Note: the PDK is modified. The flow below ran on ASAP7 with modified .lib files, in which the cells' delays, pin capacitances and power were randomly rescaled. The results are therefore not those of the original ASAP7. The other PDK files (.lef, .gds, wire RC) are unchanged.

==> src/rtl/fetch_unit_if.sv <==
// Fetch-stage bus: instruction memory port, redirect input, and the decode handshake.
// The master side belongs to fetch_unit.
interface fetch_unit_if;
  logic [31:0] imem_addr;
  logic [31:0] imem_inst;
  logic        br_taken;
  logic [31:0] br_addr;
  logic        id_ready;
  logic        if_valid;
  logic [31:0] if_inst;
  logic [31:0] if_pc;
  logic [31:0] if_pc_plus4;
  logic        halted;
  logic [15:0] stall_cnt;

  modport master (
    output imem_addr, if_valid, if_inst, if_pc, if_pc_plus4, halted, stall_cnt,
    input  imem_inst, br_taken, br_addr, id_ready
  );

  modport slave (
    input  imem_addr, if_valid, if_inst, if_pc, if_pc_plus4, halted, stall_cnt,
    output imem_inst, br_taken, br_addr, id_ready
  );
endinterface

==> src/rtl/fetch_unit.sv <==
// Instruction-fetch sequencer: owns the PC, captures memory words into a 2-entry
// in-order buffer feeding decode, handles branch flush and the end-of-program halt.
//
// state   | meaning
// FETCH   | pushing one word per cycle while the buffer has room
// HALT    | PC at or past the end of memory; buffer drains, only a redirect leaves
module fetch_unit #(
  parameter logic [31:0] RESET_PC  = 32'h0000_0000,
  parameter int unsigned MEM_WORDS = 8
) (
  input  logic          clk,
  input  logic          rst_n,
  fetch_unit_if.master  bus
);

  typedef enum logic {S_FETCH = 1'b0, S_HALT = 1'b1} state_t;

  localparam logic [32:0] LIMIT       = 33'(MEM_WORDS) * 33'd4;
  localparam state_t      RESET_STATE = ({1'b0, RESET_PC} >= LIMIT) ? S_HALT : S_FETCH;

  state_t      state_q;
  logic [31:0] pc_q;
  logic [1:0]  cnt_q;
  logic [31:0] inst_q [2];
  logic [31:0] epc_q  [2];
  logic [15:0] stall_q;

  logic        valid;
  logic        pop;
  logic        push;
  logic [31:0] pc_inc;
  logic [31:0] br_tgt;

  assign valid  = (cnt_q != 2'd0);
  assign pop    = valid & bus.id_ready;
  assign push   = (state_q == S_FETCH) & ((cnt_q < 2'd2) | pop) & ~bus.br_taken;
  assign pc_inc = pc_q + 32'd4;
  assign br_tgt = {bus.br_addr[31:2], 2'b00};

  always_ff @(posedge clk or negedge rst_n) begin
    if (!rst_n) begin
      state_q   <= RESET_STATE;
      pc_q      <= RESET_PC;
      cnt_q     <= 2'd0;
      inst_q[0] <= '0;
      inst_q[1] <= '0;
      epc_q[0]  <= '0;
      epc_q[1]  <= '0;
      stall_q   <= '0;
    end else begin
      if (valid && !bus.id_ready && stall_q != 16'hFFFF)
        stall_q <= stall_q + 16'd1;

      if (bus.br_taken) begin
        cnt_q   <= 2'd0;
        pc_q    <= br_tgt;
        state_q <= ({1'b0, br_tgt} >= LIMIT) ? S_HALT : S_FETCH;
      end else begin
        if (push) begin
          pc_q <= pc_inc;
          // pc_inc is the wrapped value, so a full-space memory wraps to 0 instead of halting
          if ({1'b0, pc_inc} >= LIMIT)
            state_q <= S_HALT;
        end
        case ({push, pop})
          2'b10: begin
            inst_q[cnt_q[0]] <= bus.imem_inst;
            epc_q[cnt_q[0]]  <= pc_q;
            cnt_q            <= cnt_q + 2'd1;
          end
          2'b01: begin
            inst_q[0] <= inst_q[1];
            epc_q[0]  <= epc_q[1];
            cnt_q     <= cnt_q - 2'd1;
          end
          2'b11: begin
            if (cnt_q == 2'd1) begin
              inst_q[0] <= bus.imem_inst;
              epc_q[0]  <= pc_q;
            end else begin
              inst_q[0] <= inst_q[1];
              epc_q[0]  <= epc_q[1];
              inst_q[1] <= bus.imem_inst;
              epc_q[1]  <= pc_q;
            end
          end
          default: ;
        endcase
      end
    end
  end

  assign bus.imem_addr   = pc_q;
  assign bus.if_valid    = valid;
  assign bus.if_inst     = valid ? inst_q[0] : 32'd0;
  assign bus.if_pc       = valid ? epc_q[0] : 32'd0;
  assign bus.if_pc_plus4 = valid ? (epc_q[0] + 32'd4) : 32'd0;
  assign bus.halted      = (state_q == S_HALT);
  assign bus.stall_cnt   = stall_q;

endmodule

==> src/flat_wrapper.sv <==
// flat-port wrapper written by rule: the top's interface ports become plain ports
module fetch_unit_flat 
#(
  parameter logic [31:0] RESET_PC  = 32'h0000_0000,
  parameter int unsigned MEM_WORDS = 8
)
  (clk, rst_n, bus_imem_addr, bus_if_valid, bus_if_inst, bus_if_pc, bus_if_pc_plus4, bus_halted, bus_stall_cnt, bus_imem_inst, bus_br_taken, bus_br_addr, bus_id_ready);
  fetch_unit_if bus_i ();
  input  logic clk;
  input  logic rst_n;
  output wire logic [$bits(bus_i.imem_addr)-1:0] bus_imem_addr;
  output wire logic [$bits(bus_i.if_valid)-1:0] bus_if_valid;
  output wire logic [$bits(bus_i.if_inst)-1:0] bus_if_inst;
  output wire logic [$bits(bus_i.if_pc)-1:0] bus_if_pc;
  output wire logic [$bits(bus_i.if_pc_plus4)-1:0] bus_if_pc_plus4;
  output wire logic [$bits(bus_i.halted)-1:0] bus_halted;
  output wire logic [$bits(bus_i.stall_cnt)-1:0] bus_stall_cnt;
  input wire logic [$bits(bus_i.imem_inst)-1:0] bus_imem_inst;
  input wire logic [$bits(bus_i.br_taken)-1:0] bus_br_taken;
  input wire logic [$bits(bus_i.br_addr)-1:0] bus_br_addr;
  input wire logic [$bits(bus_i.id_ready)-1:0] bus_id_ready;
  assign bus_imem_addr = bus_i.imem_addr;
  assign bus_if_valid = bus_i.if_valid;
  assign bus_if_inst = bus_i.if_inst;
  assign bus_if_pc = bus_i.if_pc;
  assign bus_if_pc_plus4 = bus_i.if_pc_plus4;
  assign bus_halted = bus_i.halted;
  assign bus_stall_cnt = bus_i.stall_cnt;
  assign bus_i.imem_inst = bus_imem_inst;
  assign bus_i.br_taken = bus_br_taken;
  assign bus_i.br_addr = bus_br_addr;
  assign bus_i.id_ready = bus_id_ready;
  fetch_unit #(.RESET_PC(RESET_PC), .MEM_WORDS(MEM_WORDS)) u_core (.clk(clk), .rst_n(rst_n), .bus(bus_i));
endmodule
==> config.mk <==
export PLATFORM = asap7
export DESIGN_NAME = fetch_unit_flat
export DESIGN_NICKNAME = d
export VERILOG_FILES = /design/src/rtl/fetch_unit_if.sv /design/src/rtl/fetch_unit.sv /design/src/flat_wrapper.sv
export SDC_FILE = /design/constraint.sdc
export NUM_CORES = 1
export LEC_CHECK = 0
export ABC_AREA = 1
export ABC_CLOCK_PERIOD_IN_PS = 590
export BUFFER_PORTS_ARGS = -buffer_cell BUFx4_ASAP7_75t_R
export CAP_MARGIN = 10
export CORE_ASPECT_RATIO = 1.75
export CORE_MARGIN = 1.2
export CORE_UTILIZATION = 40
export CORNER = WC
export CTS_BUF_LIST = BUFx4_ASAP7_75t_R BUFx8_ASAP7_75t_R BUFx16f_ASAP7_75t_R
export DETAILED_ROUTE_END_ITERATION = 8
export PLACE_DENSITY_LB_ADDON = 0.08
export SYNTH_ARGS = -nofsm -noshare
export SYNTH_HDL_FRONTEND = slang
export SYNTH_SLANG_ARGS = --single-unit
export WC_NLDM_LIB_FILES = /design/modified/asap7sc7p5t_AO_RVT_SS_nldm_211120.lib /design/modified/asap7sc7p5t_INVBUF_RVT_SS_nldm_220122.lib /design/modified/asap7sc7p5t_OA_RVT_SS_nldm_211120.lib /design/modified/asap7sc7p5t_SIMPLE_RVT_SS_nldm_211120.lib /design/modified/asap7sc7p5t_SEQ_RVT_SS_nldm_220123.lib
==> constraint.sdc <==
# times in ps, capacitances in fF
create_clock -name clk -period 590 [get_ports clk]
set_input_delay 118 -clock clk [delete_from_list [all_inputs] [get_ports clk]]
set_output_delay 118 -clock clk [all_outputs]
set_load 1 [all_outputs]
==> asap7_excerpts/config.mk <==
# Excerpt of asap7/config.mk
# The design's config.mk overrides what is set with ?=.
export DONT_USE_CELLS          = *x1p*_ASAP7* *xp*_ASAP7*
export DONT_USE_CELLS          += SDF* ICG*
export IO_PLACER_H             ?= M4
export IO_PLACER_V             ?= M5
export MIN_ROUTING_LAYER       ?= M2
export MIN_CLK_ROUTING_LAYER   ?= M4
export MAX_ROUTING_LAYER       ?= M7
==> asap7_excerpts/tech.lef <==
# Excerpt of asap7/lef/asap7_tech_1x_201209.lef
LAYER M1
  TYPE ROUTING ;
  DIRECTION VERTICAL ;
  PITCH 0.036 ;
  WIDTH 0.018 ;
END M1
LAYER M2
  TYPE ROUTING ;
  DIRECTION HORIZONTAL ;
  WIDTH 0.018 ;
  PITCH 0.045 0.036 ;
END M2
LAYER M3
  TYPE ROUTING ;
  DIRECTION VERTICAL ;
  PITCH 0.036 ;
  WIDTH 0.018 ;
END M3
LAYER M4
  TYPE ROUTING ;
  DIRECTION HORIZONTAL ;
  PITCH 0.048 ;
  WIDTH 0.024 ;
END M4
LAYER M5
  TYPE ROUTING ;
  DIRECTION VERTICAL ;
  PITCH 0.048 ;
  WIDTH 0.024 ;
END M5
LAYER M6
  TYPE ROUTING ;
  DIRECTION HORIZONTAL ;
  PITCH 0.064 ;
  WIDTH 0.032 ;
END M6
LAYER M7
  TYPE ROUTING ;
  DIRECTION VERTICAL ;
  PITCH 0.064 ;
  WIDTH 0.032 ;
  TYPE ROUTING ;
  DIRECTION VERTICAL ;
END M7
# Excerpt of asap7/lef/asap7sc7p5t_28_R_1x_220121a.lef
SITE asap7sc7p5t
  CLASS CORE ;
  SIZE 0.054 BY 0.270 ;
END asap7sc7p5t
==> asap7_excerpts/setRC.tcl <==
# Excerpt of asap7/setRC.tcl
# Resistance in kohm and capacitance in fF, per um of wire. Final timing uses extracted values instead.
set_layer_rc -layer M2 -resistance 4.62311E-02 -capacitance 1.84542E-01
set_layer_rc -layer M3 -resistance 3.63251E-02 -capacitance 1.53955E-01
set_layer_rc -layer M4 -resistance 2.03083E-02 -capacitance 1.89434E-01
set_layer_rc -layer M5 -resistance 1.93005E-02 -capacitance 1.71593E-01
set_layer_rc -layer M6 -resistance 1.18619E-02 -capacitance 1.76146E-01
set_layer_rc -layer M7 -resistance 1.25311E-02 -capacitance 1.47030E-01
set_wire_rc -signal -resistance 3.23151E-02 -capacitance 1.73323E-01
set_wire_rc -clock -resistance 5.13971E-02 -capacitance 1.44549E-01
==> asap7_excerpts/modified/cells.lib <==
/* Modified .lib (not the original ASAP7 values) */
/* An excerpt, not the whole library; the values are the modified ones that the flow read. Cells:
   for some kinds of gate, the type with the most instances after synthesis (run 1). Some cells of
   the worst setup path after layout (run 1) are included. Delay tables are given for some arcs of
   that path, cut to the rows and columns near its slews and loads. Where several tables fit an
   arc's edges, the slowest sets its delay; tables that set no delay on this path are left out.
   Further tables are examples, with their first few index points only. All files have the units and
   conditions of the first. Other cells, attributes and tables are omitted. */
/* /design/modified/asap7sc7p5t_AO_RVT_SS_nldm_211120.lib (modified) */
library (asap7sc7p5t_AO_RVT_SS_nldm_211120) {
  delay_model : table_lookup;
  capacitive_load_unit (1,ff);
  leakage_power_unit : "1pW";
  time_unit : "1ps";
  voltage_unit : "1V";
  input_threshold_pct_fall : 50;
  input_threshold_pct_rise : 50;
  nom_voltage : 0.63;
  output_threshold_pct_fall : 50;
  output_threshold_pct_rise : 50;
  slew_lower_threshold_pct_fall : 10;
  slew_lower_threshold_pct_rise : 10;
  slew_upper_threshold_pct_fall : 90;
  slew_upper_threshold_pct_rise : 90;
  lu_table_template (delay_template_7x7_x1) {
    variable_1 : input_net_transition;
    variable_2 : total_output_net_capacitance;
  }
  cell (AOI22x1_ASAP7_75t_R) {
    area : 0.1458;
    leakage_power () {
      value : 3053.13;
    }
    pin (Y) {
      direction : output;
      function : "(!A1 * !B1) + (!A1 * !B2) + (!A2 * !B1) + (!A2 * !B2)";
      timing () {
        related_pin : "A1";
        timing_sense : negative_unate;
        timing_type : combinational;
        cell_rise (delay_template_7x7_x1) {
          index_1 ("5, 10");
          index_2 ("0.72, 1.44");
          values ( \
            "19.8653, 25.2054", \
            "21.6263, 26.86" \
          );
        }
      }
    }
    pin (A1) {
      direction : input;
      capacitance : 0.849384;
    }
    pin (A2) {
      direction : input;
      capacitance : 0.964997;
    }
    pin (B1) {
      direction : input;
      capacitance : 0.77497;
    }
    pin (B2) {
      direction : input;
      capacitance : 0.892981;
    }
  }
}
/* /design/modified/asap7sc7p5t_INVBUF_RVT_SS_nldm_220122.lib (modified) */
library (asap7sc7p5t_INVBUF_RVT_SS_nldm_211120) {
  lu_table_template (delay_template_7x7_x1) {
    variable_1 : input_net_transition;
    variable_2 : total_output_net_capacitance;
  }
  cell (BUFx2_ASAP7_75t_R) {
    area : 0.0729;
    leakage_power () {
      value : 2206.5;
    }
    pin (Y) {
      direction : output;
      function : "A";
    }
    pin (A) {
      direction : input;
      capacitance : 0.6078;
    }
  }
  cell (BUFx4_ASAP7_75t_R) {
    area : 0.10206;
    pin (Y) {
      direction : output;
      function : "A";
      timing () {
        related_pin : "A";
        timing_sense : positive_unate;
        timing_type : combinational;
        cell_fall (delay_template_7x7_x1) {
          index_1 ("10, 20");
          index_2 ("2.88, 5.76, 11.52");
          values ( \
            "54.1676, 61.4377, 73.1945", \
            "58.7515, 66.0349, 77.8141" \
          );
        }
      }
    }
    pin (A) {
      direction : input;
      capacitance : 0.613662;
    }
  }
  cell (INVx1_ASAP7_75t_R) {
    area : 0.04374;
    leakage_power () {
      value : 608.156;
    }
    pin (Y) {
      direction : output;
      function : "!A";
      timing () {
        related_pin : "A";
        timing_sense : negative_unate;
        timing_type : combinational;
        cell_fall (delay_template_7x7_x1) {
          index_1 ("10, 20");
          index_2 ("0.72, 1.44");
          values ( \
            "11.2431, 15.092", \
            "14.9199, 19.3348" \
          );
        }
      }
    }
    pin (A) {
      direction : input;
      capacitance : 0.671369;
    }
  }
}
/* /design/modified/asap7sc7p5t_OA_RVT_SS_nldm_211120.lib (modified) */
library (asap7sc7p5t_OA_RVT_SS_nldm_211120) {
  lu_table_template (delay_template_7x7_x1) {
    variable_1 : input_net_transition;
    variable_2 : total_output_net_capacitance;
  }
  cell (OA21x2_ASAP7_75t_R) {
    area : 0.10206;
    leakage_power () {
      value : 3793.43;
    }
    pin (Y) {
      direction : output;
      function : "(A1 * B) + (A2 * B)";
      timing () {
        related_pin : "B";
        timing_sense : positive_unate;
        timing_type : combinational;
        when : "(A1 * !A2)";
        cell_fall (delay_template_7x7_x1) {
          index_1 ("10, 20, 40");
          index_2 ("1.44, 2.88");
          values ( \
            "27.4423, 32.0634", \
            "31.2918, 35.9175", \
            "38.4378, 43.1075" \
          );
        }
      }
    }
    pin (A1) {
      direction : input;
      capacitance : 0.441184;
    }
    pin (A2) {
      direction : input;
      capacitance : 0.466915;
    }
    pin (B) {
      direction : input;
      capacitance : 0.457183;
    }
  }
}
/* /design/modified/asap7sc7p5t_SIMPLE_RVT_SS_nldm_211120.lib (modified) */
library (asap7sc7p5t_SIMPLE_RVT_SS_nldm_211120) {
  lu_table_template (delay_template_7x7_x1) {
    variable_1 : input_net_transition;
    variable_2 : total_output_net_capacitance;
  }
  power_lut_template (power_template_7x7_x1) {
    variable_1 : input_transition_time;
    variable_2 : total_output_net_capacitance;
  }
  cell (AND2x2_ASAP7_75t_R) {
    area : 0.08748;
    leakage_power () {
      value : 2687.57;
    }
    pin (Y) {
      direction : output;
      function : "(A * B)";
      internal_power () {
        related_pin : "B";
        rise_power (power_template_7x7_x1) {
          index_1 ("5, 10");
          index_2 ("1.44, 2.88");
          values ( \
            "0.179114, 0.186918", \
            "0.176923, 0.184211" \
          );
        }
      }
    }
    pin (A) {
      direction : input;
      capacitance : 0.496721;
    }
    pin (B) {
      direction : input;
      capacitance : 0.544331;
    }
  }
  cell (AND3x1_ASAP7_75t_R) {
    area : 0.08748;
    pin (Y) {
      direction : output;
      function : "(A * B * C)";
      timing () {
        related_pin : "A";
        timing_sense : positive_unate;
        timing_type : combinational;
        cell_rise (delay_template_7x7_x1) {
          index_1 ("20, 40");
          index_2 ("0.72, 1.44, 2.88");
          values ( \
            "28.0163, 32.536, 40.4175", \
            "32.5287, 37.0342, 44.9094" \
          );
        }
      }
    }
    pin (A) {
      direction : input;
      capacitance : 0.609021;
    }
    pin (B) {
      direction : input;
      capacitance : 0.567358;
    }
    pin (C) {
      direction : input;
      capacitance : 0.566481;
    }
  }
  cell (NAND2x1_ASAP7_75t_R) {
    area : 0.08748;
    leakage_power () {
      value : 948.507;
    }
    pin (Y) {
      direction : output;
      function : "(!A) + (!B)";
      timing () {
        related_pin : "A";
        timing_sense : negative_unate;
        timing_type : combinational;
        cell_rise (delay_template_7x7_x1) {
          index_1 ("5, 10");
          index_2 ("0.72, 1.44");
          values ( \
            "18.5683, 24.4561", \
            "20.6079, 26.5462" \
          );
        }
      }
    }
    pin (A) {
      direction : input;
      capacitance : 0.897152;
    }
    pin (B) {
      direction : input;
      capacitance : 0.896711;
    }
  }
  cell (NOR2x1_ASAP7_75t_R) {
    area : 0.08748;
    leakage_power () {
      value : 1595.99;
    }
    pin (Y) {
      direction : output;
      function : "(!A * !B)";
      timing () {
        related_pin : "B";
        timing_sense : negative_unate;
        timing_type : combinational;
        cell_rise (delay_template_7x7_x1) {
          index_1 ("40, 80, 160");
          index_2 ("1.44, 2.88");
          values ( \
            "25.2502, 34.7427", \
            "31.765, 44.6143", \
            "39.785, 56.9084" \
          );
        }
      }
      internal_power () {
        related_pin : "B";
        rise_power (power_template_7x7_x1) {
          index_1 ("5, 10");
          index_2 ("0.72, 1.44, 2.88");
          values ( \
            "0.232782, 0.23617, 0.23803", \
            "0.226541, 0.230604, 0.234004" \
          );
        }
      }
    }
    pin (A) {
      direction : input;
      capacitance : 1.08124;
    }
    pin (B) {
      direction : input;
      capacitance : 1.099;
    }
  }
  cell (OR3x1_ASAP7_75t_R) {
    area : 0.08748;
    leakage_power () {
      value : 1502.17;
    }
    pin (Y) {
      direction : output;
      function : "(A) + (B) + (C)";
      timing () {
        related_pin : "A";
        timing_sense : positive_unate;
        timing_type : combinational;
        cell_rise (delay_template_7x7_x1) {
          index_1 ("5, 10, 20");
          index_2 ("0.72, 1.44, 2.88");
          values ( \
            "15.4006, 19.3022, 26.7783", \
            "16.7968, 20.7175, 28.2289", \
            "19.5811, 23.481, 30.907" \
          );
        }
      }
    }
    pin (A) {
      direction : input;
      capacitance : 0.527212;
    }
    pin (B) {
      direction : input;
      capacitance : 0.490467;
    }
    pin (C) {
      direction : input;
      capacitance : 0.490967;
    }
  }
  cell (TIEHIx1_ASAP7_75t_R) {
    area : 0.04374;
    leakage_power () {
      value : 0.86896;
    }
    pin (H) {
      direction : output;
      function : "1";
    }
  }
  cell (XOR2x2_ASAP7_75t_R) {
    area : 0.16038;
    leakage_power () {
      value : 2666.14;
    }
    pin (Y) {
      direction : output;
      function : "(A * !B) + (!A * B)";
      timing () {
        related_pin : "A";
        timing_sense : positive_unate;
        timing_type : combinational;
        when : "!B";
        cell_rise (delay_template_7x7_x1) {
          index_1 ("5, 10, 20");
          index_2 ("1.44, 2.88");
          values ( \
            "24.9454, 29.5561", \
            "26.0453, 30.6462", \
            "27.9401, 32.5409" \
          );
        }
      }
    }
    pin (A) {
      direction : input;
      capacitance : 0.923508;
    }
    pin (B) {
      direction : input;
      capacitance : 0.98226;
    }
  }
}
/* /design/modified/asap7sc7p5t_SEQ_RVT_SS_nldm_220123.lib (modified) */
library (asap7sc7p5t_SEQ_RVT_SS_nldm_220123) {
  lu_table_template (delay_template_7x7) {
    variable_1 : input_net_transition;
    variable_2 : total_output_net_capacitance;
  }
  power_lut_template (passive_power_template_7x1) {
    variable_1 : input_transition_time;
  }
  cell (DFFASRHQNx1_ASAP7_75t_R) {
    area : 0.37908;
    leakage_power () {
      value : 5165.66;
    }
    pin (QN) {
      direction : output;
      function : "IQN";
      timing () {
        related_pin : "CLK";
        timing_sense : non_unate;
        timing_type : rising_edge;
        cell_fall (delay_template_7x7) {
          index_1 ("10, 20, 40");
          index_2 ("1.44, 2.88");
          values ( \
            "121.764, 140.648", \
            "126.656, 145.546", \
            "135.838, 154.742" \
          );
        }
      }
    }
    pin (CLK) {
      direction : input;
      capacitance : 0.433982;
      internal_power () {
        when : "(!D * !RESETN * !SETN * !QN)";
        rise_power (passive_power_template_7x1) {
          index_1 ("5, 10, 20");
          values ( \
            "0.186796, 0.185412, 0.183221" \
          );
        }
      }
    }
    pin (D) {
      direction : input;
      capacitance : 0.527811;
    }
    pin (RESETN) {
      direction : input;
      capacitance : 0.704025;
    }
    pin (SETN) {
      direction : input;
      capacitance : 1.02641;
    }
    ff (IQN,IQNN) {
      clear : "!SETN";
      clocked_on : "CLK";
      next_state : "!D";
      preset : "!RESETN";
    }
  }
}
(results with the modified .lib)
# [Cells and area after synthesis (run 1), for the excerpt's cell types]
[synth_cells_by_type] cell_type="NOR2x1" n=175 area_um2=15.309
[synth_cells_by_type] cell_type="DFFASRHQNx1" n=174 area_um2=65.960
[synth_cells_by_type] cell_type="INVx1" n=115 area_um2=5.030
[synth_cells_by_type] cell_type="AND2x2" n=98 area_um2=8.573
[synth_cells_by_type] cell_type="BUFx2" n=66 area_um2=4.811
[synth_cells_by_type] cell_type="AND3x1" n=65 area_um2=5.686
[synth_cells_by_type] cell_type="OR3x1" n=58 area_um2=5.074
[synth_cells_by_type] cell_type="AOI22x1" n=56 area_um2=8.165
[synth_cells_by_type] cell_type="OA21x2" n=46 area_um2=4.695
[synth_cells_by_type] cell_type="XOR2x2" n=32 area_um2=5.132
[synth_cells_by_type] cell_type="NAND2x1" n=11 area_um2=0.962
[synth_cells_by_type] cell_type="TIEHIx1" n=1 area_um2=0.044
[synth_cells_by_type] cell_type="types not in the excerpt (25)" n=242 area_um2=27.454
[synth_cells_by_type] cell_type="total" n=1139 area_um2=156.895

# [Cell delays on the worst setup path of the routed design (run 1)]
# Extracted parasitics: loads include the wires, and delays are computed at the effective capacitance, not at the whole load.
[layout_path_start] path_type="register to output" launch_clk_at_ps=167.9
[layout_arcs] cell_type="DFFASRHQNx1" pins="CLK to QN" edges="rise to fall" wire_delay_in_ps=0.0 input_slew_ps=29.1 fanout=2 output_load_fF=1.91 arc_delay_ps=136.9
[layout_arcs] cell_type="NOR2x1" pins="B to Y" edges="fall to rise" wire_delay_in_ps=0.1 input_slew_ps=67.2 fanout=2 output_load_fF=1.61 arc_delay_ps=31.0
[layout_arcs] cell_type="AND3x2" pins="C to Y" edges="rise to rise" wire_delay_in_ps=0.2 input_slew_ps=40.6 fanout=4 output_load_fF=2.46 arc_delay_ps=41.0
[layout_arcs] cell_type="AND3x1" pins="A to Y" edges="rise to rise" wire_delay_in_ps=0.2 input_slew_ps=23.2 fanout=2 output_load_fF=1.33 arc_delay_ps=32.5
[layout_arcs] cell_type="AND3x2" pins="A to Y" edges="rise to rise" wire_delay_in_ps=0.1 input_slew_ps=22.1 fanout=2 output_load_fF=2.25 arc_delay_ps=36.7
[layout_arcs] cell_type="BUFx3" pins="A to Y" edges="rise to rise" wire_delay_in_ps=0.2 input_slew_ps=22.4 fanout=2 output_load_fF=1.90 arc_delay_ps=38.1
[layout_arcs] cell_type="AND2x2" pins="B to Y" edges="rise to rise" wire_delay_in_ps=0.1 input_slew_ps=20.7 fanout=3 output_load_fF=1.88 arc_delay_ps=26.7
[layout_arcs] cell_type="INVx1" pins="A to Y" edges="rise to fall" wire_delay_in_ps=0.1 input_slew_ps=17.5 fanout=2 output_load_fF=1.41 arc_delay_ps=18.0
[layout_arcs] cell_type="OA21x2" pins="A1 to Y" edges="fall to fall" wire_delay_in_ps=0.1 input_slew_ps=20.8 fanout=1 output_load_fF=0.63 arc_delay_ps=38.2
[layout_arcs] cell_type="OA21x2" pins="B to Y" edges="fall to fall" wire_delay_in_ps=0.1 input_slew_ps=16.8 fanout=1 output_load_fF=0.64 arc_delay_ps=27.5
[layout_arcs] cell_type="BUFx4" pins="A to Y" edges="fall to fall" wire_delay_in_ps=0.0 input_slew_ps=14.8 fanout=1 output_load_fF=1.82 arc_delay_ps=53.6
[layout_capture] t_arrival_ps=649.9 t_required_ps=472.0 slack_ps=-177.9

(results with the modified .lib)
==> results of run 1 <==
worst max-delay path: stages (launching register included):
cell	delay [ps]
DFFASRHQNx1	137
NOR2x1	31
AND3x2	41
AND3x1	33
AND3x2	37
BUFx3	38
AND2x2	27
INVx1	18
OA21x2	38
OA21x2	27
BUFx4	54
sequential cells by signal, summed over array words and instances (netlist names):
| name | count |
|---|---|
| u_core.epc_q | 61 |
| u_core.bus.stall_cnt | 16 |
| u_core.bus.halted | 1 |
| u_core.cnt_q | 2 |
| u_core.bus.imem_addr | 30 |
| u_core.inst_q | 64 |
worst paths after layout:
check | from | end | slack [ps] | depth (start not counted)
worst max register to register | u_core.cnt_q[1] | u_core.epc_q[45] | -110 | 10
worst max-delay path | u_core.epc_q[35] | bus_if_pc_plus4[11] | -178 | 10
max in group asynchronous | rst_n | u_core.epc_q[50] | 346 | 4
worst min register to register | u_core.epc_q[42] | u_core.epc_q[42] | 113 | 1
min in group asynchronous | rst_n | u_core.inst_q[59] | 18 | 3
worst min-delay path | bus_br_addr[21] | u_core.bus.imem_addr[21] | 8 | 2
repair_timing:
action,CTS,global route
pin swaps,73,45
setup buffers,22,57
cloned,10,26
gates resized for setup,334,97
endpoints found under the setup margin,109,239
hold endpoints to repair,128,4
hold buffers,44,4
report_power, final:
group / switching [mW] / internal [mW]
clock network: 0.139 / 0.147
logic: 0.512 / 0.633
registers: 0.109 / 0.384
total: 0.760 / 1.16
layer usage:
| layer | part of all wire, % | global-route usage [%] |
|---|---|---|
| M2 | 34 | 21.6 |
| M3 | 57 | 23.0 |
| M4 | 7.5 | 3.03 |
| M5 | 1.6 | 1.83 |
| M6 | 0 | 0 |
| M7 | 0 | 0 |
metrics by stage:
step | total power, mW | utilization (%)
3_3_place_gp | 1.31 | 49.2
2_1_floorplan | 1.04 | -
5_1_grt | 2.00 | 59.2
6_report | 1.93 | 59.2
4_1_cts | 1.85 | 55.9
3_5_place_dp | 1.31 | 49.2
kinds of logic after synthesis:
group                     count (synthesis)  synth area share, %
other                                     2               0.0558
AOI/OAI and AO/OA                       285                 21.1
DFF                                     174                 42.0
and+or+nand+nor                         431                 24.5
buffers and inverters                   215                 9.08
xor gates and xnor gates                 32                 3.27
layout make-up:
type	count	area [um^2]	share of cell area (%)
Tap cell	192	5.60	2.45
Clock buffer	19	5.73	2.51
Inverter	121	5.80	2.54
Clock inverter	13	2.27	0.995
Timing Repair inverter	6	0.700	0.306
Tie cell	176	7.70	3.37
Sequential cell	174	66.0	28.8
Multi-Input combinational cell	753	83.5	36.5
Timing Repair Buffer	417	51.4	22.5
cell usage in the layout, fill, tap and decap left out, types with 10 or more instances in the layout:
| cell type | synthesis | final |
|---|---|---|
| NOR2x2 | 1 | 55 |
| XOR2x2 | 32 | 32 |
| DFFASRHQNx1 | 174 | 174 |
| OA21x2 | 46 | 46 |
| OR3x1 | 58 | 58 |
| BUFx2 | 66 | 129 |
| BUFx12f | 6 | 31 |
| AOI22x1 | 56 | 56 |
| AO21x2 | 54 | 55 |
| AND3x1 | 65 | 55 |
| AO21x1 | 45 | 44 |
| TIEHIx1 | 1 | 174 |
| AOI21x1 | 39 | 39 |
| AND2x4 | 1 | 36 |
| AO221x1 | 25 | 25 |
| BUFx3 | 11 | 11 |
| AND2x2 | 98 | 64 |
| INVx1 | 115 | 107 |
| BUFx4 | 0 | 118 |
| BUFx16f | 0 | 24 |
| OAI21x1 | 10 | 10 |
| NOR2x1 | 175 | 121 |
| BUFx6f | 7 | 113 |
| AND4x1 | 12 | 11 |
==> summary.txt, run 1 <==
Setup path
  – Max FO, Critical Path: 4
  – Crit. End Element: output pin
  – WP data required: approximately 470 ps
  – WP data arrival: around 650 ps
  – Type of origin of the critical path: flop
  – CP Class: flop to output pin

Logic synthesis
  – Mapped cell area: about 160 um^2
  – Synth top area cells: DFFASRHQNx1 (42%), NOR2x1 (9.8%), AND2x2 (5.5%), AOI22x1 (5.2%), AND3x1 (3.6%)
  – Syn. warnings: 1
  – Sequential element share of the synthesized area: a little over two fifths
  – Synth Area per Inst: between 0.1 and 0.15 um^2
  – Area leader, netlist: DFFASRHQNx1
  – Ys flop type: DFFASRHQNx1
  – Post-Syn Instances: approximately 1100
  – Distinct cells, synth: 37
  – Synth Register Bits: ~170
  – Top cells by count, synth: NOR2x1 (175), DFFASRHQNx1 (174), INVx1 (115)
  – Fraction of registers with async set/reset: 100%
  – Share of the synthesized area in the top cell type: between 40% and 50%
  – Count leader, synth: NOR2x1

CTS
  – Clk sinks: between 150 and 200
  – TritonCTS buffer count: 17
  – CTS tree: built
  – Clk slew on worst S/H paths: 31 ps
  – CTS H-tree depth: 4
  – Buffers from clock root to sink, at most: 2
  – Clock Latency Late Sink: between 150 and 200 ps
  – Clk root buf: BUFx8

STA
  – Final Cycle Share: 130%
  – Final WS setup: -178 ps
  – Final Max Tran Viols: 0
  – Worst rel slew slack: 29.1%
  – Worst Max-Slew Pin Slew: about 230 ps
  – Final hold vios: 0
  – Clock skew: ~17 ps
  – Setup violators final: 224
  – Setup TNS: -21061 ps
  – Post-route minimum period: between 700 and 800 ps
  – WHS: between 8 and 9 ps
  – FMAX: 1300 MHz
  – RSZ-0062 raised after global routing: true

Job
  – Max Cap Viol: 0

Place
  – Hpwl dp: roughly 3100 um
  – Area after DPL: ~190 um^2
  – Placed cells: 1682
  – DP Worst Slack: -42.0 ps
  – Routability cong.: between 0.5 and 0.6
  – IO buf count: 209

Layout
  – NumNets Final: between 1500 and 2000
  – Final Cell Area: between 200 and 250 um^2
  – Filler instances: about 2100
  – Synthesis-to-finish area growth: 45.8%
  – Finished Layout Cells: roughly 1900
  – Antenna fix cells: 0
  – Share of cells above drive strength 1: around 47%

Drt
  – M4 WL: about 350 um
  – Initial DRT Pass Iterations: 4
  – Residual DRC: 0
  – Routed Antenna Nets: 0
  – Via Count: approximately 13000
  – Starting DRT DRC Count: about 230
  – DRT Wirelength: around 4700 um
  – Drt wl/cell: 2.49 um
  – Routed vias/inst: 6.80
  – M2 WL: ~1600 um
  – M3 wire length: roughly 2600 um

Global route
  – Largest net degree at the start of global routing: between 50 and 60
  – First-pass GRT wire length: between 6000 and 7000 um
  – GRT Resource Usage Total: about a tenth
  – Vias in the first global route: approximately 11000
  – Grt total ovfl: 0

Floorplan
  – Row count: 96
  – Height of the die: approximately 29 um
  – Ports: about 210
  – Initial Util: approximately two fifths
  – Die area: slightly below 500 um^2
  – Core Box Area: 386 um^2
  – Die X: ~17 um

Power
  – Pleak: approximately 3500 nW
  – Power Density: 8430 nW/um^2
  – Worst vdd ir: 3.64 mV

Run status
  – Failing checks: setup timing
  – Status: complete, but fails checks

Worst hold path
  – Worst min-delay path category: primary input to flop
Power figures use the tool's default switching activity.
==> run 2, diff against run 1 <==
--- a/config.mk
+++ b/config.mk
@@ -16,6 +16,7 @@
 export CTS_BUF_LIST = BUFx4_ASAP7_75t_R BUFx8_ASAP7_75t_R BUFx16f_ASAP7_75t_R
 export DETAILED_ROUTE_END_ITERATION = 8
 export PLACE_DENSITY_LB_ADDON = 0.08
+export SKIP_CTS_REPAIR_TIMING = 1
 export SYNTH_ARGS = -nofsm -noshare
 export SYNTH_HDL_FRONTEND = slang
 export SYNTH_SLANG_ARGS = --single-unit
(results with the modified .lib)
==> run 2 against run 1 <==
  * Non-clock buffer count fell by 23
  * Global-route usage fell by 0.66 points
  * Power fell by 9.4%
  * Routed wire length fell by 9.0%
  * Largest cell class unchanged
  * Clock skew fell by 1.5 ps
  * The flow still finishes with violations (setup timing)
  * Worst hold slack got worse by 0.84 ps
  * Sequential share of layout area rose by 1.9 points
  * Register-to-register slack improved by 51 ps
==> summary.txt, run 2 (synthesis results as in run 1) <==
Run status
  – Status: complete, but fails checks (unchanged)
  – Failing checks: setup timing (unchanged)

Layout
  – Share of cells above drive strength 1: 42.2% (was 46.6%)
  – Largest register FFs: 64 (unchanged)
  – Top reg by flops: u_core.inst_q (unchanged)
  – Core Util, Final: 55.5% (was 59.2%)
  – Final Cell Area: 215 um^2 (was 229 um^2)
  – Most frequent cells in the layout: DFFASRHQNx1 (174), TIEHIx1 (174), NOR2x1 (173) (was DFFASRHQNx1 (174), TIEHIx1 (174), BUFx2 (129))
  – Filler instances: 2132 (was 2060)
  – Antenna fix cells: 0 (unchanged)
  – NumNets Final: 1702 (was 1734)
  – Synthesis-to-finish area growth: 36.8% (was 45.8%)

CTS
  – TritonCTS buffer count: 17 (unchanged)
  – Clock Latency Late Sink: 172 ps (was 174 ps)
  – CTS tree: built (unchanged)
  – Buffers from clock root to sink, at most: 2 (unchanged)
  – Clk slew on worst S/H paths: 31 ps (about the same)
  – Clk root buf: BUFx8 (unchanged)
  – Clk sinks: 174 (unchanged)
  – CTS H-tree depth: 4 (unchanged)

Power
  – Power Density: 8140 nW/um^2 (was 8430 nW/um^2)
  – Pleak: 3010 nW (was 3540 nW)
  – Combinational Power Share: 56.3% (was 59.5%)
  – Worst vdd ir: 3.61 mV (was 3.64 mV)
  – Seq pwr share: 27.3% (was 25.6%)
  – Int Power: 1.07 mW (was 1.16 mW)
  – Sw Ratio: 38.6% (was 39.4%)
  – Net switching power figure: 0.675 mW (was 0.760 mW)
  – Clk network pwr share: 16.4% (was 14.9%)

Setup path
  – WP depth: 10 (unchanged)
  – Reg-to-reg setup timing slack: -60 ps (was -110 ps)
  – Crit-path slowest cell: DFFASRHQNx1 (unchanged)
  – RR Endpoint: u_core.inst_q[59] (was u_core.epc_q[45])
  – Max FO, Critical Path: 6 (was 4)
  – CP delay by family, top: simple AND/OR/NAND/NOR gates (unchanged)
  – WP data arrival: 651 ps (was 650 ps)
  – Cell breakdown of the critical path: NOR2x1 > AND3x2 > AND3x1 > AND3x2 > AND3x4 > AND2x4 > AND4x1 > XOR2x2 > AND2x2 > BUFx6f (was NOR2x1 > AND3x2 > AND3x1 > AND3x2 > BUFx3 > AND2x2 > INVx1 > OA21x2 > OA21x2 > BUFx4)
  – Crit. End Element: output pin (unchanged)
  – WP data required: 472 ps (about the same)
  – CP Class: flop to output pin (unchanged)
  – R2R cell count: 10 (unchanged)
  – Crit path buffers/inverters: 1 (was 3)
  – Type of origin of the critical path: flop (unchanged)
  – Worst path most repeated cell: AND3x2
  – Crit path largest cell delay: 137 ps (about the same)
  – Reg2reg start: u_core.cnt_q[1] (unchanged)

Drt
  – DRT Wirelength: 4240 um (was 4660 um)
  – Routed Antenna Nets: 0 (unchanged)
  – Starting DRT DRC Count: 198 (was 228)
  – Initial DRT Pass Iterations: 4 (unchanged)
  – Via Count: 12100 (was 12700)
  – Routed vias/inst: 6.58 (was 6.80)
  – Residual DRC: 0 (unchanged)
  – Drt wl/cell: 2.30 um (was 2.49 um)

Global route
  – Grt total ovfl: 0 (unchanged)
  – GRT Resource Usage Total: 9.60% (was 10.3%)
  – First-pass GRT wire length: 6060 um (was 6450 um)
  – Vias in the first global route: 10600 (was 11200)
  – Largest net degree at the start of global routing: 75 (was 58)

Floorplan
  – Core Box Area: 386 um^2 (unchanged)
  – Die X: 17.4 um (unchanged)
  – Die area: 497 um^2 (unchanged)
  – Ports: 214 (unchanged)
  – Height of the die: 28.6 um (unchanged)
  – Initial Util: 40.6% (unchanged)
  – Row count: 96 (unchanged)

STA
  – Worst Max-Slew Pin Slew: 200 ps (was 227 ps)
  – FMAX: 1300 MHz (about the same)
  – Setup TNS: -17962 ps (was -21061 ps)
  – Final hold vios: 0 (unchanged)
  – RSZ-0062 raised after global routing: true (unchanged)
  – Post-route minimum period: 769 ps (was 768 ps)
  – Setup violators final: 220 (was 224)
  – Final Max Tran Viols: 0 (unchanged)
  – Worst rel slew slack: 37.4% (was 29.1%)
  – Clock skew: 15.2 ps (was 16.7 ps)
  – Final Cycle Share: 130% (about the same)
  – Final WS setup: -179 ps (was -178 ps)

Place
  – IO buf count: 209 (unchanged)
  – Area after DPL: 190 um^2 (unchanged)
  – Hpwl dp: 3130 um (unchanged)
  – Routability cong.: 0.551 (unchanged)

Worst hold path
  – Hold Path Depth: 2 (unchanged)
  – Hold EP: u_core.bus.imem_addr[21] (unchanged)
  – Worst min-delay path category: primary input to flop (unchanged)
  – Hold wc startpoint: bus_br_addr[21] (unchanged)

Job
  – Max Cap Viol: 0 (unchanged)
run 2: cell count changes in the layout (fill, tap and decap cells not counted), moves of 3 or more:
cell | before | now
AND2x2 | 64 | 76
AND2x4 | 36 | 24
AND2x6 | 3 | 0
BUFx12f | 31 | 11
BUFx16f | 24 | 17
BUFx2 | 129 | 133
BUFx4 | 118 | 158
BUFx4f | 3 | 8
BUFx6f | 113 | 68
INVx6 | 8 | 5
INVx8 | 4 | 0
NOR2x1 | 121 | 173
NOR2x2 | 55 | 3
run 2: per-stage QoR:
step	hold slack (ps)	power, mW	std cells	setup WS (ps)
floorplan	80.4	1.04	1313	-0.368
global placement	111	1.31	1682	-36.7
detailed placement	111	1.31	1682	-42.0
CTS	-51.5	1.60	1714	-232
global route	-0.239	1.82	1839	-207
finish	7.26	1.75	1839	-179
run 2: final cells by class:
class	count	area, um^2	share of cell area, %
multi-input combinational	749	79.0	36.8
sequential	174	66.0	30.7
timing repair buffer	394	42.3	19.7
tie	176	7.70	3.59
inverter	121	5.83	2.72
clock buffer	19	5.73	2.67
tap	192	5.60	2.61
clock inverter	13	2.27	1.06
timing repair inverter	1	0.102	0.0476
run 2: worst max path at each step:
stage,start,end,slack (ps)
4_1_cts,u_core.epc_q[35],bus_if_pc_plus4[28],-232
3_3_place_gp,u_core.epc_q[34],bus_if_pc_plus4[28],-37
2_1_floorplan,u_core.epc_q[34],bus_if_pc_plus4[22],-0.4
5_1_grt,u_core.epc_q[37],bus_if_pc_plus4[28],-207
3_5_place_dp,u_core.epc_q[35],bus_if_pc_plus4[22],-42
6_report,u_core.epc_q[35],bus_if_pc_plus4[31],-179
run 2: metal layers:
metal	vias to the layer above	global-route usage (%)	wire length (um)
M3	612	20.9	2300
M4	83	2.88	323
M7	-	0	0
M6	0	0	0
M1	4593	-	-
M2	6819	20.9	1540
M5	0	1.84	73
run 2: power groups by stage:
stage | Combinational, mW | Sequential [mW] | Clock (mW)
2_1_floorplan | 0.557 | 0.480 | 0
5_1_grt | 1.03 | 0.485 | 0.299
3_5_place_dp | 0.826 | 0.488 | 0
6_report | 0.984 | 0.477 | 0.287
4_1_cts | 0.829 | 0.483 | 0.290
3_3_place_gp | 0.823 | 0.488 | 0
==> run 3, diff against run 2 <==
--- a/config.mk
+++ b/config.mk
@@ -16,6 +16,7 @@
 export CTS_BUF_LIST = BUFx4_ASAP7_75t_R BUFx8_ASAP7_75t_R BUFx16f_ASAP7_75t_R
 export DETAILED_ROUTE_END_ITERATION = 8
 export PLACE_DENSITY_LB_ADDON = 0.08
+export SETUP_SLACK_MARGIN = 20.0
 export SKIP_CTS_REPAIR_TIMING = 1
 export SYNTH_ARGS = -nofsm -noshare
 export SYNTH_HDL_FRONTEND = slang
(results with the modified .lib)
==> run 3 against run 2 <==
  * The run still ends with setup timing unresolved
  * Non-clock buffer count increased by 19
  * Via count is 4.3% higher
  * Sequential share of layout area decreased by 1.6 points
  * Cell count increased by 1.4%
  * Worst hold slack better by 0.46 ps
  * Critical path type unchanged
  * Largest power group unchanged
==> summary.txt, run 3 (synthesis results as in run 1) <==
Place
  – Area after DPL: 190 um^2 (about the same)
  – Hpwl dp: 3190 um (was 3130 um)
  – IO buf count: 209 (unchanged)
  – Routability cong.: 0.554 (was 0.551)
  – Placed cells: 1690 (was 1682)

Drt
  – Routed Antenna Nets: 0 (unchanged)
  – Residual DRC: 0 (unchanged)
  – DRT Wirelength: 4740 um (was 4240 um)
  – Starting DRT DRC Count: 254 (was 198)
  – Routed vias/inst: 6.77 (was 6.58)
  – Initial DRT Pass Iterations: 4 (unchanged)
  – Drt wl/cell: 2.54 um (was 2.30 um)
  – Via Count: 12600 (was 12100)

Power
  – Combinational Power Share: 58.2% (was 56.3%)
  – Int Power: 1.15 mW (was 1.07 mW)
  – Clk network pwr share: 15.6% (was 16.4%)
  – Power Density: 8390 nW/um^2 (was 8140 nW/um^2)
  – Seq pwr share: 26.1% (was 27.3%)
  – Pleak: 3450 nW (was 3010 nW)
  – Sw Ratio: 39.1% (was 38.6%)
  – Worst vdd ir: 3.56 mV (was 3.61 mV)
  – Net switching power figure: 0.741 mW (was 0.675 mW)

Global route
  – M2 Usage GRT: 21.6% (was 20.9%)
  – Grt total ovfl: 0 (unchanged)
  – First-pass GRT wire length: 6290 um (was 6060 um)
  – M3 usage: 22.0% (was 20.9%)
  – Largest net degree at the start of global routing: 77 (was 75)
  – GR peak layer: M3 (unchanged)
  – Vias in the first global route: 10900 (was 10600)
  – GRT Resource Usage Total: 10.1% (was 9.60%)
  – M4 usage: 3.08% (was 2.88%)

STA
  – RSZ-0062 raised after global routing: true (unchanged)
  – Final hold vios: 0 (unchanged)
  – Clock skew: 15.0 ps (was 15.2 ps)
  – Post-route minimum period: 768 ps (was 769 ps)
  – FMAX: 1300 MHz (about the same)
  – Setup violators final: 223 (was 220)
  – Final WS setup: -178 ps (was -179 ps)
  – Setup TNS: -28272 ps (was -17962 ps)
  – Worst Max-Slew Pin Slew: 242 ps (was 200 ps)
  – Final Max Tran Viols: 0 (unchanged)
  – Final Cycle Share: 130% (about the same)
  – Worst rel slew slack: 24.5% (was 37.4%)

CTS
  – Clk sinks: 174 (unchanged)
  – Clk slew on worst S/H paths: 32 ps (was 31 ps)
  – TritonCTS buffer count: 17 (unchanged)
  – CTS H-tree depth: 4 (unchanged)
  – Buffers from clock root to sink, at most: 2 (unchanged)
  – Clock Latency Late Sink: 172 ps (about the same)
  – CTS tree: built (unchanged)
  – Clk root buf: BUFx8 (unchanged)

Setup path
  – Crit-path slowest cell: DFFASRHQNx1 (unchanged)
  – CP Class: flop to output pin (unchanged)
  – WP data arrival: 650 ps (was 651 ps)
  – Max FO, Critical Path: 4 (was 6)
  – Type of origin of the critical path: flop (unchanged)
  – Crit path largest cell delay: 136 ps (was 137 ps)
  – WP data required: 472 ps (about the same)
  – Cell breakdown of the critical path: NOR2x1 > AND3x2 > AND3x4 > AND3x4 > AND3x4 > AND3x2 > NAND2x2 > OA21x2 > BUFx4 (was NOR2x1 > AND3x2 > AND3x1 > AND3x2 > AND3x4 > AND2x4 > AND4x1 > XOR2x2 > AND2x2 > BUFx6f)
  – R2R cell count: 12 (was 10)
  – Worst path most repeated cell: AND3x4 (was AND3x2)
  – Crit. End Element: output pin (unchanged)

Floorplan
  – Height of the die: 28.6 um (unchanged)
  – Die area: 497 um^2 (unchanged)
  – Initial Util: 40.6% (unchanged)
  – Row count: 96 (unchanged)
  – Die X: 17.4 um (unchanged)
  – Core Box Area: 386 um^2 (unchanged)
  – Ports: 214 (unchanged)

Worst hold path
  – Hold Path Depth: 2 (unchanged)
  – Worst min-delay path category: primary input to flop (unchanged)

Job
  – Max Cap Viol: 0 (unchanged)

Layout
  – Share of cells above drive strength 1: 47.3% (was 42.2%)
  – Top reg by flops: u_core.inst_q (unchanged)
  – Finished Layout Cells: 1865 (was 1839)
  – Most frequent cells in the layout: DFFASRHQNx1 (174), TIEHIx1 (174), BUFx4 (129) (was DFFASRHQNx1 (174), TIEHIx1 (174), NOR2x1 (173))
  – Synthesis-to-finish area growth: 44.2% (was 36.8%)
  – Largest register FFs: 64 (unchanged)
  – Final Cell Area: 226 um^2 (was 215 um^2)
  – NumNets Final: 1728 (was 1702)
  – Antenna fix cells: 0 (unchanged)

Run status
  – Status: complete, but fails checks (unchanged)
  – Failing checks: setup timing (unchanged)
-- run 3: cell types whose count changed in the layout (fill, tap and decap cells not counted), moves of 4 or more --
cell	change
BUFx4	-29
BUFx3	+5
INVx8	+4
AND2x6	+4
BUFx6f	+29
NOR2x2	+53
INVx3	+4
INVx1	-15
INVx2	+13
NOR2x1	-53
BUFx12f	+28
BUFx2	-9
-- run 3: worst paths after layout --
kind	from	to	slack [ps]
worst max-delay path	u_core.epc_q[35]	bus_if_pc_plus4[17]	-178
worst min-delay path	bus_br_addr[13]	u_core.bus.imem_addr[13]	8
worst max register to register	u_core.cnt_q[0]	u_core.epc_q[43]	-138
worst min register to register	u_core.epc_q[63]	u_core.epc_q[63]	112
max in group asynchronous	rst_n	u_core.epc_q[11]	332
min in group asynchronous	rst_n	u_core.epc_q[59]	16
-- run 3: final cells by class --
| class | count | area (um^2) |
|---|---|---|
| fill | 2102 | 160 |
| timing repair inverter | 3 | 0.437 |
| sequential | 174 | 66.0 |
| tap | 192 | 5.60 |
| tie | 176 | 7.70 |
| clock inverter | 11 | 1.90 |
| clock buffer | 21 | 6.44 |
| timing repair buffer | 413 | 49.0 |
| multi-input combinational | 754 | 83.3 |
| inverter | 121 | 5.95 |
-- run 3: through the flow --
stage / setup slack (ps) / util, % / hold WS (ps) / power (mW)
after detailed placement: -30.4 / 49.2 / 111 / 1.32
after floorplan: 17.1 / - / 80.4 / 1.04
final: -178 / 58.6 / 7.72 / 1.90
after global placement: -28.1 / 49.2 / 111 / 1.31
after CTS: -220 / 51.3 / -50.5 / 1.61
after global routing: -197 / 58.6 / 0.519 / 1.97
-- run 3: critical path, delay by kind of cell, from the launching register on --
family          cells  cell delay [ps]
compound gates      1               48
buf+inv             1               55
flops               1              136
simple gates        7              238
-- run 3: per-layer routing --
layer / share of wire, % / wire length [um]
M7: 0 / 0
M6: 0 / 0
M5: 1.8 / 83
M4: 7.4 / 350
M3: 56 / 2660
M2: 35 / 1640
-- run 3: power by group through the flow --
stage	clock network, mW	registers [mW]	logic (mW)
3_3_place_gp	0	0.488	0.824
3_5_place_dp	0	0.489	0.828
6_report	0.297	0.496	1.10
4_1_cts	0.299	0.484	0.830
2_1_floorplan	0	0.480	0.559
5_1_grt	0.308	0.504	1.16
